<file path="src/rtl/mem_port_arbiter.sv">
`default_nettype none
// ============================================================================
// Module   : mem_port_arbiter
// Brief    : Shares one single-ported synchronous RAM between the fetch and
//            data ports, steering read data back through a tag pipeline.
// Revision : 1.0 - initial release
// ============================================================================
module mem_port_arbiter #(
    parameter int ADDR_W       = 32,
    parameter int DATA_W       = 32,
    parameter int READ_LATENCY = 1,
    parameter int STARVE_LIMIT = 4
) (
    input  logic              clk,
    input  logic              rst,
    input  logic              i_req,
    input  logic [ADDR_W-1:0] i_addr,
    input  logic              i_flush,
    output logic              i_gnt,
    output logic              i_rvalid,
    output logic [DATA_W-1:0] i_rdata,
    input  logic              d_req,
    input  logic              d_we,
    input  logic [ADDR_W-1:0] d_addr,
    input  logic [DATA_W-1:0] d_wdata,
    input  logic [3:0]        d_be,
    output logic              d_gnt,
    output logic              d_rvalid,
    output logic [DATA_W-1:0] d_rdata,
    output logic              m_req,
    output logic              m_we,
    output logic [ADDR_W-1:0] m_addr,
    output logic [DATA_W-1:0] m_wdata,
    output logic [3:0]        m_be,
    input  logic [DATA_W-1:0] m_rdata,
    output logic [15:0]       conflict_cnt
);

    localparam logic [3:0]  c_STARVE_LIMIT = 4'(STARVE_LIMIT);
    localparam logic [15:0] c_CNT_MAX      = 16'hFFFF;
    localparam int          c_TAIL         = READ_LATENCY - 1;

    logic [3:0]              r_starve_q;
    logic [3:0]              w_starve_d;
    logic [15:0]             r_conflict_q;
    logic [15:0]             w_conflict_d;
    logic [READ_LATENCY-1:0] r_tag_vld_q;
    logic [READ_LATENCY-1:0] w_tag_vld_d;
    logic [READ_LATENCY-1:0] r_tag_own_q;
    logic [READ_LATENCY-1:0] w_tag_own_d;

    logic w_both;
    logic w_force_i;
    logic w_i_gnt;
    logic w_d_gnt;
    logic w_tail_vld;

    // Data wins ties unless fetch has lost STARVE_LIMIT times in a row.
    always_comb begin
        w_both    = i_req & d_req;
        w_force_i = (r_starve_q == c_STARVE_LIMIT);
        w_d_gnt   = ~rst & d_req & ~(i_req & w_force_i);
        w_i_gnt   = ~rst & i_req & (~d_req | w_force_i);
    end

    assign i_gnt = w_i_gnt;
    assign d_gnt = w_d_gnt;

    always_comb begin
        m_req   = 1'b0;
        m_we    = 1'b0;
        m_addr  = '0;
        m_wdata = '0;
        m_be    = 4'b0000;
        if (w_d_gnt) begin
            m_req   = 1'b1;
            m_we    = d_we;
            m_addr  = d_addr;
            m_wdata = d_wdata;
            m_be    = d_be;
        end else if (w_i_gnt) begin
            m_req  = 1'b1;
            m_addr = i_addr;
            m_be   = 4'b1111;
        end
    end

    always_comb begin
        w_starve_d = r_starve_q;
        if (w_i_gnt || !i_req) begin
            w_starve_d = 4'd0;
        end else if (w_both && w_d_gnt) begin
            w_starve_d = r_starve_q + 4'd1;
        end
    end

    always_comb begin
        w_conflict_d = r_conflict_q;
        if (w_both && (r_conflict_q != c_CNT_MAX)) begin
            w_conflict_d = r_conflict_q + 16'd1;
        end
    end

    // Stage 0 takes the new tag; a flush masks fetch tags as they advance,
    // while a fetch granted alongside the flush enters unmasked.
    always_comb begin
        w_tag_vld_d    = '0;
        w_tag_own_d    = '0;
        w_tag_vld_d[0] = w_i_gnt | (w_d_gnt & ~d_we);
        w_tag_own_d[0] = w_d_gnt;
        for (int k = 1; k < READ_LATENCY; k++) begin
            w_tag_vld_d[k] = r_tag_vld_q[k-1] & ~(i_flush & ~r_tag_own_q[k-1]);
            w_tag_own_d[k] = r_tag_own_q[k-1];
        end
    end

    always_ff @(posedge clk) begin
        if (rst) begin
            r_starve_q   <= 4'd0;
            r_conflict_q <= 16'd0;
            r_tag_vld_q  <= '0;
            r_tag_own_q  <= '0;
        end else begin
            r_starve_q   <= w_starve_d;
            r_conflict_q <= w_conflict_d;
            r_tag_vld_q  <= w_tag_vld_d;
            r_tag_own_q  <= w_tag_own_d;
        end
    end

    assign w_tail_vld   = r_tag_vld_q[c_TAIL] & ~rst;
    assign i_rvalid     = w_tail_vld & ~r_tag_own_q[c_TAIL] & ~i_flush;
    assign d_rvalid     = w_tail_vld & r_tag_own_q[c_TAIL];
    assign i_rdata      = m_rdata;
    assign d_rdata      = m_rdata;
    assign conflict_cnt = r_conflict_q;

endmodule
`default_nettype wire

</file>
<file path="config.mk">
export PLATFORM = ihp-sg13g2
export DESIGN_NAME = mem_port_arbiter
export DESIGN_NICKNAME = d
export VERILOG_FILES = /design/src/rtl/mem_port_arbiter.sv
export SDC_FILE = /design/constraint.sdc
export NUM_CORES = 1
export LEC_CHECK = 0
export ABC_AREA = 1
export BUFFER_PORTS_ARGS = -buffer_cell sg13g2_buf_2
export CAP_MARGIN = 5
export CORE_MARGIN = 20
export CORE_UTILIZATION = 37
export CTS_BUF_LIST = sg13g2_buf_4
export CTS_CLUSTER_SIZE = 7
export DETAILED_ROUTE_END_ITERATION = 10
export PLACE_DENSITY_LB_ADDON = 0.12
export SYNTH_ARGS = -nofsm -noshare
export SYNTH_HDL_FRONTEND = slang
export SYNTH_SLANG_ARGS = --single-unit
</file>
<file path="constraint.sdc">
create_clock -name clk -period 2 [get_ports clk]
set_clock_uncertainty 0.15 [all_clocks]
set_input_delay 0.6 -clock clk [delete_from_list [all_inputs] [get_ports clk]]
set_output_delay 0.6 -clock clk [all_outputs]
set_load 0.05 [all_outputs]
</file>
**Word-level counts from Yosys, hierarchy flattened**

Index checks and enable logic that the tools add are counted.

- Register bits: 22
- Bits of input ports: 138

- Add/subtract/negate cells: 2
- Equality and inequality tests: 2
- Mux-type cells: 8
- Bitwise operators: 19
- Reductions and logical operators: 5

Operator list:

| operator | count |
|---|---|
| $mux W32 | 3 |
| $add A16 B1 Y16 const B | 1 |
| $ne A16 B16 Y1 const B | 1 |
| $and A1 B1 Y1 | 11 |
| $mux W4 | 2 |
| $not A1 Y1 | 6 |
| $add A4 B1 Y4 const B | 1 |
| $eq A4 B3 Y1 const B | 1 |
| $mux W1 | 3 |
| $logic_and A1 B1 Y1 | 2 |
| $or A1 B1 Y1 | 2 |
| $reduce_or A2 Y1 | 1 |
| $logic_not A1 Y1 | 1 |
| $logic_or A1 B1 Y1 | 1 |

**Logic depth before layout (Yosys ltp)**

Gate-level depths: netlist (run 1).

- Word-level depth: 6
- Gate-level depth with buffers: 10

**Worst setup path after synthesis (run 1)**

No wires, ideal clock.

- Path type: in2out
- Start point: input port i_req
- End point: output port m_addr[26]
- Data arrival time: 1.499 ns
- Slack: -0.249 ns
- Cell stages on the path: 6
- Cell sequence: nor2b_1 -> nand2_1 -> inv_1 -> buf_1 -> nand2_1 -> o21ai_1

- Word-level cells in the longest chain between the ends: 4
- Elaborated cells on any way between the ends: 7

RTL lines:

| element | line | source |
|---|---|---|
| from (decl) | 16 | `input logic i_req,` |
| $and A1 B1 Y1 (2 in a row) | 63 | `w_i_gnt = ~rst & i_req & (~d_req \| w_force_i);` |
| named net i_gnt | 19 | `output logic i_gnt,` |
| $mux W32 | 81 | `end else if (w_i_gnt) begin` |
| $mux W32 | 75 | `if (w_d_gnt) begin` |
| to (decl) | 32 | `output logic [ADDR_W-1:0] m_addr,` |

The timed path passes the listed nets, and every way through them passes these cells.

**Worst setup path in the final report (run 1)**

- Start point: input port d_req
- End point: output port m_addr[11]

- Word-level cells in the longest chain between the ends: 5
- Elaborated cells on any way between the ends: 7

RTL lines:

| element | line | source |
|---|---|---|
| from (decl) | 22 | `input logic d_req,` |
| $not A1 Y1 | 63 |  |
| $or A1 B1 Y1 | 63 |  |
| $and A1 B1 Y1 | 63 |  |
| $mux W32 | 81 |  |
| $mux W32 (*) | 75 |  |

Mark *: on every way between the ends. The rest lies on a longest branch, timed or not.

==> flow_metrics.env, run 1 <==
export IMPL_rows=26
export IMPL_placedCellCount=534
export IMPL_netlist_instances=366
export IMPL_vias_per_cell=4.94
export IMPL_dp_hpwl_mm=11.8
export IMPL_syn_area_um2=3830
export IMPL_pwr_density_cell_nw_per_um2=191
export IMPL_synth_seq_area_share_pct=28.1
export IMPL_cts_sinks=22
export IMPL_synth_compound_area_share_pct=11.5
export IMPL_violations="negative setup slack"
export IMPL_ys_warn_count=1
export IMPL_r2r_end="conflict_cnt[4]$_SDFFE_PP0P_"
export IMPL_ys_seq_elements=22
export IMPL_antenna_found_initial=0
export IMPL_wl_metal2_mm=7.30
export IMPL_yosysUniqueCellTypes=24
export IMPL_portBuffers=195
export IMPL_yosysMostFrequentCell="buf_1"
export IMPL_synth_top_area_share_pct=28.1
export IMPL_die_x_um=142
export IMPL_synth_xor_area_share_pct=2.27
export IMPL_num_io_pins=292
export IMPL_rr_startpoint="conflict_cnt[0]$_SDFFE_PP0P_"
export IMPL_n_antenna_cell=0
export IMPL_fin_ws_ps=-71.6
export IMPL_fmax_ghz=0.483
export IMPL_start_util_pct=38.5
export IMPL_arrival_ps=1320
export IMPL_topRoutingLayerUsed="Metal5"
export IMPL_place_ws_ps=-143
export IMPL_hold_viol=0
export IMPL_rsz0062_at_grt="true"
export IMPL_dr_pass1_iters=4
export IMPL_fp_dieArea_um2=20100
export IMPL_wl_metal3_mm=7.22
export IMPL_cts_clk_slew_worst_paths_ps=50
export IMPL_synth_largest_area_cell="dfrbpq_1"
export IMPL_stdcell_count=545
export IMPL_core_um2=9950
export IMPL_worstSkewPairLatency_ps=190
export IMPL_cts_buffers=5
export IMPL_period_needed_ps=2070
export IMPL_grt_pass1_vias=2754
export IMPL_worstHoldStart="r_starve_q[0]$_SDFFE_PP0P_"
export IMPL_min_period_over_period_pct=104
export IMPL_first_iter_violations=161
export IMPL_syn_area_per_cell_um2=10.5
export IMPL_finalSetupViolations=48
export IMPL_grt_pass1_wl_mm=20.2
export IMPL_dr_wl_metal4_um=363
export IMPL_leakagePower_nw=278
export IMPL_path_class="in2out"
export IMPL_setup_tns_ps=-1050
export IMPL_cts_htree_levels=2
export IMPL_synth_comb_area_leader="simple AND/OR/NAND/NOR gates"
export IMPL_status="finished, violations left"
export IMPL_clk_path_buf_depth=2
export IMPL_fin_nets=683
export IMPL_hold_path_end="r_starve_q[0]$_SDFFE_PP0P_"
export IMPL_cap_violations=0
export IMPL_synth_area_leaders="dfrbpq_1 28%, buf_1 14%, nand2_1 12%"
export IMPL_start_kind="input pin"
export IMPL_drv_fanout=0
export IMPL_grt_usage_pct=9.44
export IMPL_vias=2693
export IMPL_cts_tree="built"
export IMPL_vdd_ir_drop_max_uv=2860
export IMPL_synth_commonest_cells="75 x buf_1, 63 x nand2_1, 52 x inv_1, 48 x nor2b_1, 34 x o21ai_1"
export IMPL_p_total_mw=1.30
export IMPL_nWellTaps=0
export IMPL_nFillCells=475
export IMPL_hold_buffers=0
export IMPL_cts_root_buf="buf_4"
export IMPL_required_ps=1250
export IMPL_synth_simple_gate_area_share_pct=34.2
export IMPL_holdCritPathClass="reg2reg"
export IMPL_ff2ff_setup_slack_ps=180
export IMPL_tightest_slew_ps=223
export IMPL_grt_ovfl_total=0
export IMPL_die_h_um=142
export IMPL_critPathMaxFanout=8
export IMPL_drc=0
export IMPL_ys_flop_type="dfrbpq_1"
export IMPL_routedWlPerCell_um=27.4
export IMPL_syn_to_final_growth_pct=77.8
export IMPL_drt_wl_total_mm=14.9
export IMPL_gp_congestion=0.680
export IMPL_antenna_left=0
export IMPL_min_path_cells=1
export IMPL_slew_viol_final=0
export IMPL_crit_path_end_kind="output port"
export IMPL_reg2regPathDepth=10
export IMPL_grt_max_degree=9
export IMPL_slew_headroom_pct=91.1
export IMPL_synth_area_mux_share_pct=0
export IMPL_drive_gt1_share_pct=51.6
-- state kept, by name, summed over array words and instances (netlist names) --
name / flops
r_starve_q: 4
r_tag_own_q: 1
conflict_cnt: 16
r_tag_vld_q: 1
-- worst max-delay path by stage --
stage / slack, ps / from / to
after floorplan: -80 / d_req / m_addr[10]
after global placement: -120 / i_req / m_addr[31]
after detailed placement: -140 / d_req / m_wdata[3]
after CTS: -50 / d_req / m_addr[9]
after global routing: -120 / d_req / m_addr[11]
final: -70 / d_req / m_addr[11]
-- layout make-up --
class / instances / area [um^2] / area share (%)
inverters: 53 / 305 / 4.47
tie cells: 22 / 160 / 2.34
multi-input cells: 211 / 2020 / 29.6
flip-flops and latches: 22 / 1080 / 15.8
clock inverters: 2 / 10.9 / 0.160
clock buffers: 5 / 72.6 / 1.06
repair buffers: 230 / 3170 / 46.6
-- critical path: stages --
cell and delay (ps):
buf_16 50, nor2b_2 90, nand2_2 90, buf_8 110
buf_8 90, o21ai_1 120, buf_4 170
-- stage by stage --
step	util, %	hold slack, ps	cell area (um^2)
floorplan	-	95.2	4130
global placement	56.2	114	5590
detailed placement	56.2	124	5590
CTS	64.3	138	6400
global route	68.5	164	6810
finish	68.5	130	6810
-- cell usage in the layout, fill, tap and decap left out, drive strengths merged --
master | Yosys | final
buf | 79 | 235
xor2 | 1 | 1
nor2b | 49 | 49
xnor2 | 5 | 5
nand2b | 2 | 2
nor2 | 18 | 18
inv | 53 | 55
and2 | 1 | 1
dfrbpq | 22 | 22
nand2 | 66 | 66
a21oi | 9 | 9
nand3 | 13 | 13
tiehi | 1 | 22
a21o | 4 | 4
o21ai | 34 | 34
nand4 | 2 | 2
nor3 | 7 | 7
-- timing repair --
action                                  in CTS  in global routing
resized for setup                          101                 56
pin swaps                                    8                  4
setup buffers                                4                  1
endpoints found under the setup margin      70                 69
hold endpoints to repair                     0                  0
-- routing by layer --
layer   track usage [%]  vias up
Metal3             16.7       87
Metal4           0.0707        2
Metal1                -     1405
Metal5                0        -
Metal2             21.5     1199
-- logic make-up (layout without fill, tap and decap cells) --
kind of cell,count (synthesis),after routing
other cells,1,22
flops,22,22
simple gates,158,158
compound gates,47,47
xor+xnor,6,6
buf+inv,132,290
-- power breakdown --
group          total (mW)  switching (mW)  internal [mW]
clock               0.194          0.0990         0.0952
combinational       0.502           0.260          0.242
sequential          0.609         0.00404          0.605
(Power assumes the default switching activity.)
==> inputs of run 2 (changes only) <==
Settings changed: ABC_AREA 1 to unset, ABC_CLOCK_PERIOD_IN_PS set to 2000.
==> flow_metrics.env, run 2 <==
export IMPL_status="finished, violations left"
export IMPL_violations="negative setup slack"
export IMPL_dp_hpwl_mm=12.8
export IMPL_cap_violations=0
export IMPL_drv_fanout=0
export IMPL_wl_metal3_mm=6.97
export IMPL_slew_viol_final=0
export IMPL_antenna_left=0
export IMPL_ff2ff_setup_slack_ps=660
export IMPL_tightest_slew_ps=285
export IMPL_cts_root_buf="buf_4"
export IMPL_wl_metal2_mm=8.45
export IMPL_path_class="in2out"
export IMPL_finalSetupViolations=67
export IMPL_ys_flop_type="dfrbpq_1"
export IMPL_path_depth=8
export IMPL_final_area_um2=7030
export IMPL_cts_htree_levels=2
export IMPL_syn_area_um2=3890
export IMPL_core_um2=10000
export IMPL_vias_per_cell=5.36
export IMPL_routedWlPerCell_um=29.2
export IMPL_drive_gt1_share_pct=51.1
export IMPL_ys_warn_count=1
export IMPL_cts_clk_slew_worst_paths_ps=40
export IMPL_use_metal4_pct=0.210
export IMPL_die_h_um=143
export IMPL_period_needed_ps=2090
export IMPL_grt_ovfl_total=0
export IMPL_clk_path_buf_depth=2
export IMPL_path_common_cell="buf_16"
export IMPL_drc=0
export IMPL_fmax_ghz=0.478
export IMPL_synth_comb_area_leader="simple AND/OR/NAND/NOR gates"
export IMPL_first_iter_violations=146
export IMPL_synth_seq_area_share_pct=27.7
export IMPL_synth_area_mux_share_pct=1.40
export IMPL_fin_nets=678
export IMPL_register_area_um2=1080
export IMPL_drt_wl_total_mm=15.8
export IMPL_leakagePower_nw=263
export IMPL_worstSkewPairLatency_ps=190
export IMPL_critical_path_top_delay_family="buffers and inverters"
export IMPL_die_x_um=143
export IMPL_grt_usage_pct=10.1
export IMPL_gp_congestion=0.649
export IMPL_slowest_delay_ps=160
export IMPL_cts_tree="built"
export IMPL_syn_to_final_growth_pct=80.8
export IMPL_pwr_density_cell_nw_per_um2=181
export IMPL_grt_pass1_wl_mm=22.1
export IMPL_grt_pass1_vias=2988
export IMPL_holdCritPathClass="reg2reg"
export IMPL_use_metal3_pct=16.1
export IMPL_fp_dieArea_um2=20300
export IMPL_start_kind="input pin"
export IMPL_start_util_pct=38.7
export IMPL_place_ws_ps=-171
export IMPL_crit_buf_inv=5
export IMPL_synth_commonest_cells="75 x buf_1, 43 x inv_1, 40 x o21ai_1, 38 x nand3_1, 37 x and2_1"
export IMPL_layout_commonest_cell="buf_2"
export IMPL_rsz0062_at_grt="true"
export IMPL_yosysUniqueCellTypes=29
export IMPL_netlist_instances=350
export IMPL_ys_seq_elements=22
export IMPL_synth_compound_area_share_pct=13.4
export IMPL_critPathLaunch="i_req"
export IMPL_arrival_ps=1340
export IMPL_slew_headroom_pct=88.6
export IMPL_min_period_over_period_pct=105
export IMPL_critPathMaxFanout=8
export IMPL_portBuffers=195
export IMPL_rows=26
export IMPL_hold_buffers=0
export IMPL_grt_max_degree=9
export IMPL_crit_path_end_kind="output port"
export IMPL_rr_startpoint="conflict_cnt[9]$_SDFFE_PP0P_"
export IMPL_largest_register_ffs=16
export IMPL_vdd_ir_drop_max_uv=1840
export IMPL_n_antenna_cell=0
export IMPL_synth_simple_gate_area_share_pct=34.3
export IMPL_hold_viol=0
export IMPL_fin_ws_ps=-90.4
export IMPL_required_ps=1250
export IMPL_reg2regPathDepth=4
export IMPL_yosysMostFrequentCell="buf_1"
export IMPL_nWellTaps=0
export IMPL_synth_xor_area_share_pct=0.747
export IMPL_cts_sinks=22
export IMPL_syn_area_per_cell_um2=11.1
export IMPL_crit_path_end="m_addr[2]"
export IMPL_multi_input_area_um2=2020
export IMPL_r2r_end="conflict_cnt[13]$_SDFFE_PP0P_"
export IMPL_nFillCells=515
export IMPL_cts_buffers=5
export IMPL_synth_area_leaders="dfrbpq_1 28%, buf_1 14%, o21ai_1 9.3%"
export IMPL_antenna_found_initial=0
export IMPL_cp_slowest_cell="buf_4"
export IMPL_dr_pass1_iters=4
export IMPL_num_io_pins=292
export IMPL_dr_wl_metal4_um=338
export IMPL_placed_area_um2=5760
export IMPL_final_cell_mix="130 x buf_2, 47 x buf_8, 43 x inv_1, 43 x buf_4, 40 x o21ai_1"
export IMPL_top_usage_layer="Metal2"
export IMPL_cp_cell_sequence="buf_16, buf_16, nand2_2, a21o_1, buf_8, buf_16, o21ai_1, buf_4"
export IMPL_grtUsagemetal2_pct=25.1
export IMPL_synth_largest_area_cell="dfrbpq_1"
export IMPL_synth_top_area_share_pct=27.7
export IMPL_vias=2895
## run 2: changes by cell type in the layout (fill, tap and decap cells not counted), sizes merged, moves of 4 or more
| cell | delta |
|---|---|
| and2 | +36 |
| and4 | +4 |
| buf | +15 |
| inv | -10 |
| nand2 | -60 |
| nand3 | +25 |
| nand4 | +8 |
| nor2b | -45 |
| nor3 | +7 |
| nor4 | +4 |
| o21ai | +6 |
| xnor2 | -4 |
## run 2: repair_timing
action / in CTS / in global routing
gates resized for setup: 132 / 16
pin swaps: 20 / 23
setup buffers: 3 / 0
endpoints found under the hold margin: 0 / 0
gates cloned: 0 / 0
endpoints found under the setup margin: 71 / 71
## run 2: logic make-up (layout without fill, tap and decap cells)
logic type / after synthesis / after routing
simple gates: 141 / 141
buf+inv: 126 / 295
compound gates: 55 / 55
flops: 22 / 22
mux: 3 / 3
xor+xnor: 2 / 2
other cells: 1 / 22
## run 2: worst min-delay path by stage
stage / start / to / slack (ps) / cells after the start
6_report: conflict_cnt[2]$_SDFFE_PP0P_ / conflict_cnt[0]$_SDFFE_PP0P_ / 180 / 2
5_1_grt: r_starve_q[0]$_SDFFE_PP0P_ / r_starve_q[0]$_SDFFE_PP0P_ / 210 / 1
4_1_cts: r_starve_q[0]$_SDFFE_PP0P_ / r_starve_q[0]$_SDFFE_PP0P_ / 190 / 1
3_5_place_dp: r_starve_q[0]$_SDFFE_PP0P_ / r_starve_q[0]$_SDFFE_PP0P_ / 170 / 1
3_3_place_gp: r_starve_q[0]$_SDFFE_PP0P_ / r_starve_q[0]$_SDFFE_PP0P_ / 170 / 1
2_1_floorplan: r_starve_q[0]$_SDFFE_PP0P_ / r_starve_q[0]$_SDFFE_PP0P_ / 140 / 1
## run 2: area by class of cell
| cell class | instances | share of cell area (%) |
|---|---|---|
| repair buffers | 245 | 48.9 |
| multi-input cells | 201 | 28.8 |
| flip-flops and latches | 22 | 15.3 |
| inverters | 43 | 3.54 |
| tie cells | 22 | 2.27 |
| clock buffers | 5 | 1.03 |
| clock inverters | 2 | 0.155 |
## run 2: per-layer routing
layer	part of all wire [%]	vias up
Metal5	0	-
Metal4	2.1	0
Metal3	44	71
Metal2	54	1363
Metal1	-	1461
## run 2: where the power goes
part / switching (mW) / internal (mW)
sequential: 0.00273 / 0.600
clock: 0.0973 / 0.0951
combinational: 0.240 / 0.236
total: 0.340 / 0.931
## run 2: stage by stage
| stage | std cells | TNS, ps | hold WS (ps) | power, mW | util, % |
|---|---|---|---|---|---|
| finish | 540 | -3310 | 184 | 1.27 | 70.0 |
| global route | 540 | -6370 | 214 | 1.32 | 70.0 |
| CTS | 540 | -2800 | 185 | 1.26 | 68.0 |
| detailed placement | 530 | -8050 | 173 | 0.973 | 57.4 |
| global placement | 530 | -6590 | 167 | 0.969 | 57.4 |
| floorplan | 371 | -5480 | 138 | 0.961 | - |
## run 2: tightest hold or removal path, cell delays in order, from the launching register on
cell and delay [ps]:
dfrbpq_1 190, nand4_1 50, a21oi_1 70
==> inputs of run 3 (changes only) <==
Settings changed: ABC_CLOCK_PERIOD_IN_PS 2000 to 1900, CORE_UTILIZATION 37 to 33.
Clock period 2 ns to 1.9 ns, I/O delays scaled along.
==> flow_metrics.env, run 3 (synthesized netlist as in run 2, its figures left out) <==
export IMPL_routedWlPerCell_um=29.6
export IMPL_critPathLaunch="rst"
export IMPL_cts_root_buf="buf_4"
export IMPL_slew_viol_final=0
export IMPL_start_util_pct=34.0
export IMPL_critPathMaxFanout=8
export IMPL_tightest_slew_ps=285
export IMPL_drt_wl_total_mm=16.0
export IMPL_worstHoldStart="r_starve_q[0]$_SDFFE_PP0P_"
export IMPL_place_ws_ps=-197
export IMPL_vias=2899
export IMPL_clk_path_buf_depth=2
export IMPL_core_um2=11400
export IMPL_placed_area_um2=5720
export IMPL_grt_ovfl_total=0
export IMPL_period_needed_ps=2080
export IMPL_fmax_ghz=0.480
export IMPL_rows=28
export IMPL_nFillCells=604
export IMPL_violations="negative setup slack"
export IMPL_holdCritPathClass="reg2reg"
export IMPL_antenna_found_initial=0
export IMPL_arrival_ps=1360
export IMPL_cts_buffers=5
export IMPL_nWellTaps=0
export IMPL_cts_htree_levels=2
export IMPL_fin_nets=679
export IMPL_p_total_mw=1.34
export IMPL_hold_buffers=0
export IMPL_pwr_density_cell_nw_per_um2=192
export IMPL_min_period_over_period_pct=110
export IMPL_start_kind="input pin"
export IMPL_grt_usage_pct=9.60
export IMPL_hold_viol=0
export IMPL_worstSkewPairLatency_ps=190
export IMPL_grt_pass1_vias=2913
export IMPL_final_cell_mix="129 x buf_2, 52 x buf_8, 44 x buf_4, 43 x inv_1, 40 x o21ai_1"
export IMPL_drv_fanout=0
export IMPL_fin_ws_ps=-185
export IMPL_slew_headroom_pct=88.6
export IMPL_layout_commonest_cell="buf_2"
export IMPL_whs_ps=178
export IMPL_cts_clk_slew_worst_paths_ps=40
export IMPL_first_iter_violations=193
export IMPL_cts_tree="built"
export IMPL_grt_max_degree=9
export IMPL_gp_congestion=0.707
export IMPL_dr_pass1_iters=4
export IMPL_leakagePower_nw=357
export IMPL_syn_to_final_growth_pct=80.5
export IMPL_largest_register_ffs=16
export IMPL_finalSetupViolations=69
export IMPL_crit_path_end_kind="output port"
export IMPL_vias_per_cell=5.36
export IMPL_num_io_pins=292
export IMPL_rr_startpoint="conflict_cnt[9]$_SDFFE_PP0P_"
export IMPL_path_class="in2out"
export IMPL_dp_hpwl_mm=12.7
export IMPL_status="finished, violations left"
export IMPL_required_ps=1180
export IMPL_drc=0
export IMPL_vdd_ir_drop_max_uv=3090
export IMPL_antenna_left=0
export IMPL_rsz0062_at_grt="true"
export IMPL_cts_sinks=22
export IMPL_grt_pass1_wl_mm=22.7
export IMPL_die_x_um=149
export IMPL_drive_gt1_share_pct=51.8
export IMPL_cap_violations=0
export IMPL_fp_dieArea_um2=22100
export IMPL_n_antenna_cell=0
export IMPL_die_h_um=149
export IMPL_final_area_um2=7020
export IMPL_portBuffers=195
[run 3: worst max-delay path: stages]
cell and delay, ps:
buf_16 60, buf_16 70, inv_8 20, nand2_2 30
a21o_1 130, buf_8 110, buf_16 80, o21ai_1 120
buf_4 170
[run 3: final timing paths]
kind,endpoint,slack (ps),cells after the start
worst max register to register,conflict_cnt[13]$_SDFFE_PP0P_,510,4
worst min-delay path,r_starve_q[0]$_SDFFE_PP0P_,180,1
worst min register to register,r_starve_q[0]$_SDFFE_PP0P_,180,1
worst max-delay path,m_addr[12],-180,9
[run 3: report_power, final]
part | switching [mW] | internal [mW]
sequential | 0.00301 | 0.631
clock | 0.110 | 0.100
combinational | 0.254 | 0.247
[run 3: layout make-up]
cell class	count	area (um^2)	share of cell area [%]
tie	22	160	2.27
clock buffer	5	72.6	1.03
timing repair buffer	246	3420	48.7
inverter	43	252	3.59
multi-input combinational	201	2030	28.9
sequential	22	1080	15.4
clock inverter	2	10.9	0.155
[run 3: per-stage QoR]
step | util (%) | TNS (ps) | cells
after CTS | 57.3 | -8080 | 536
after global routing | 61.4 | -11360 | 541
after global placement | 50.1 | -11140 | 529
after floorplan | - | -7230 | 371
final | 61.4 | -8370 | 541
after detailed placement | 50.1 | -11520 | 529
[run 3: routing by layer]
| layer | wire length, um | GRT usage [%] | vias up | part of all wire (%) |
|---|---|---|---|---|
| Metal5 | 0 | 0 | - | 0 |
| Metal4 | 688 | 0.447 | 0 | 4.3 |
| Metal3 | 7560 | 15.9 | 93 | 47 |
| Metal2 | 7740 | 23.0 | 1339 | 48 |
| Metal1 | - | - | 1467 | - |
[run 3: repair_timing]
item | CTS | global route
pin swaps | 7 | 22
endpoints found under the setup margin | 72 | 72
setup buffers | 0 | 6
gates resized for setup | 116 | 41
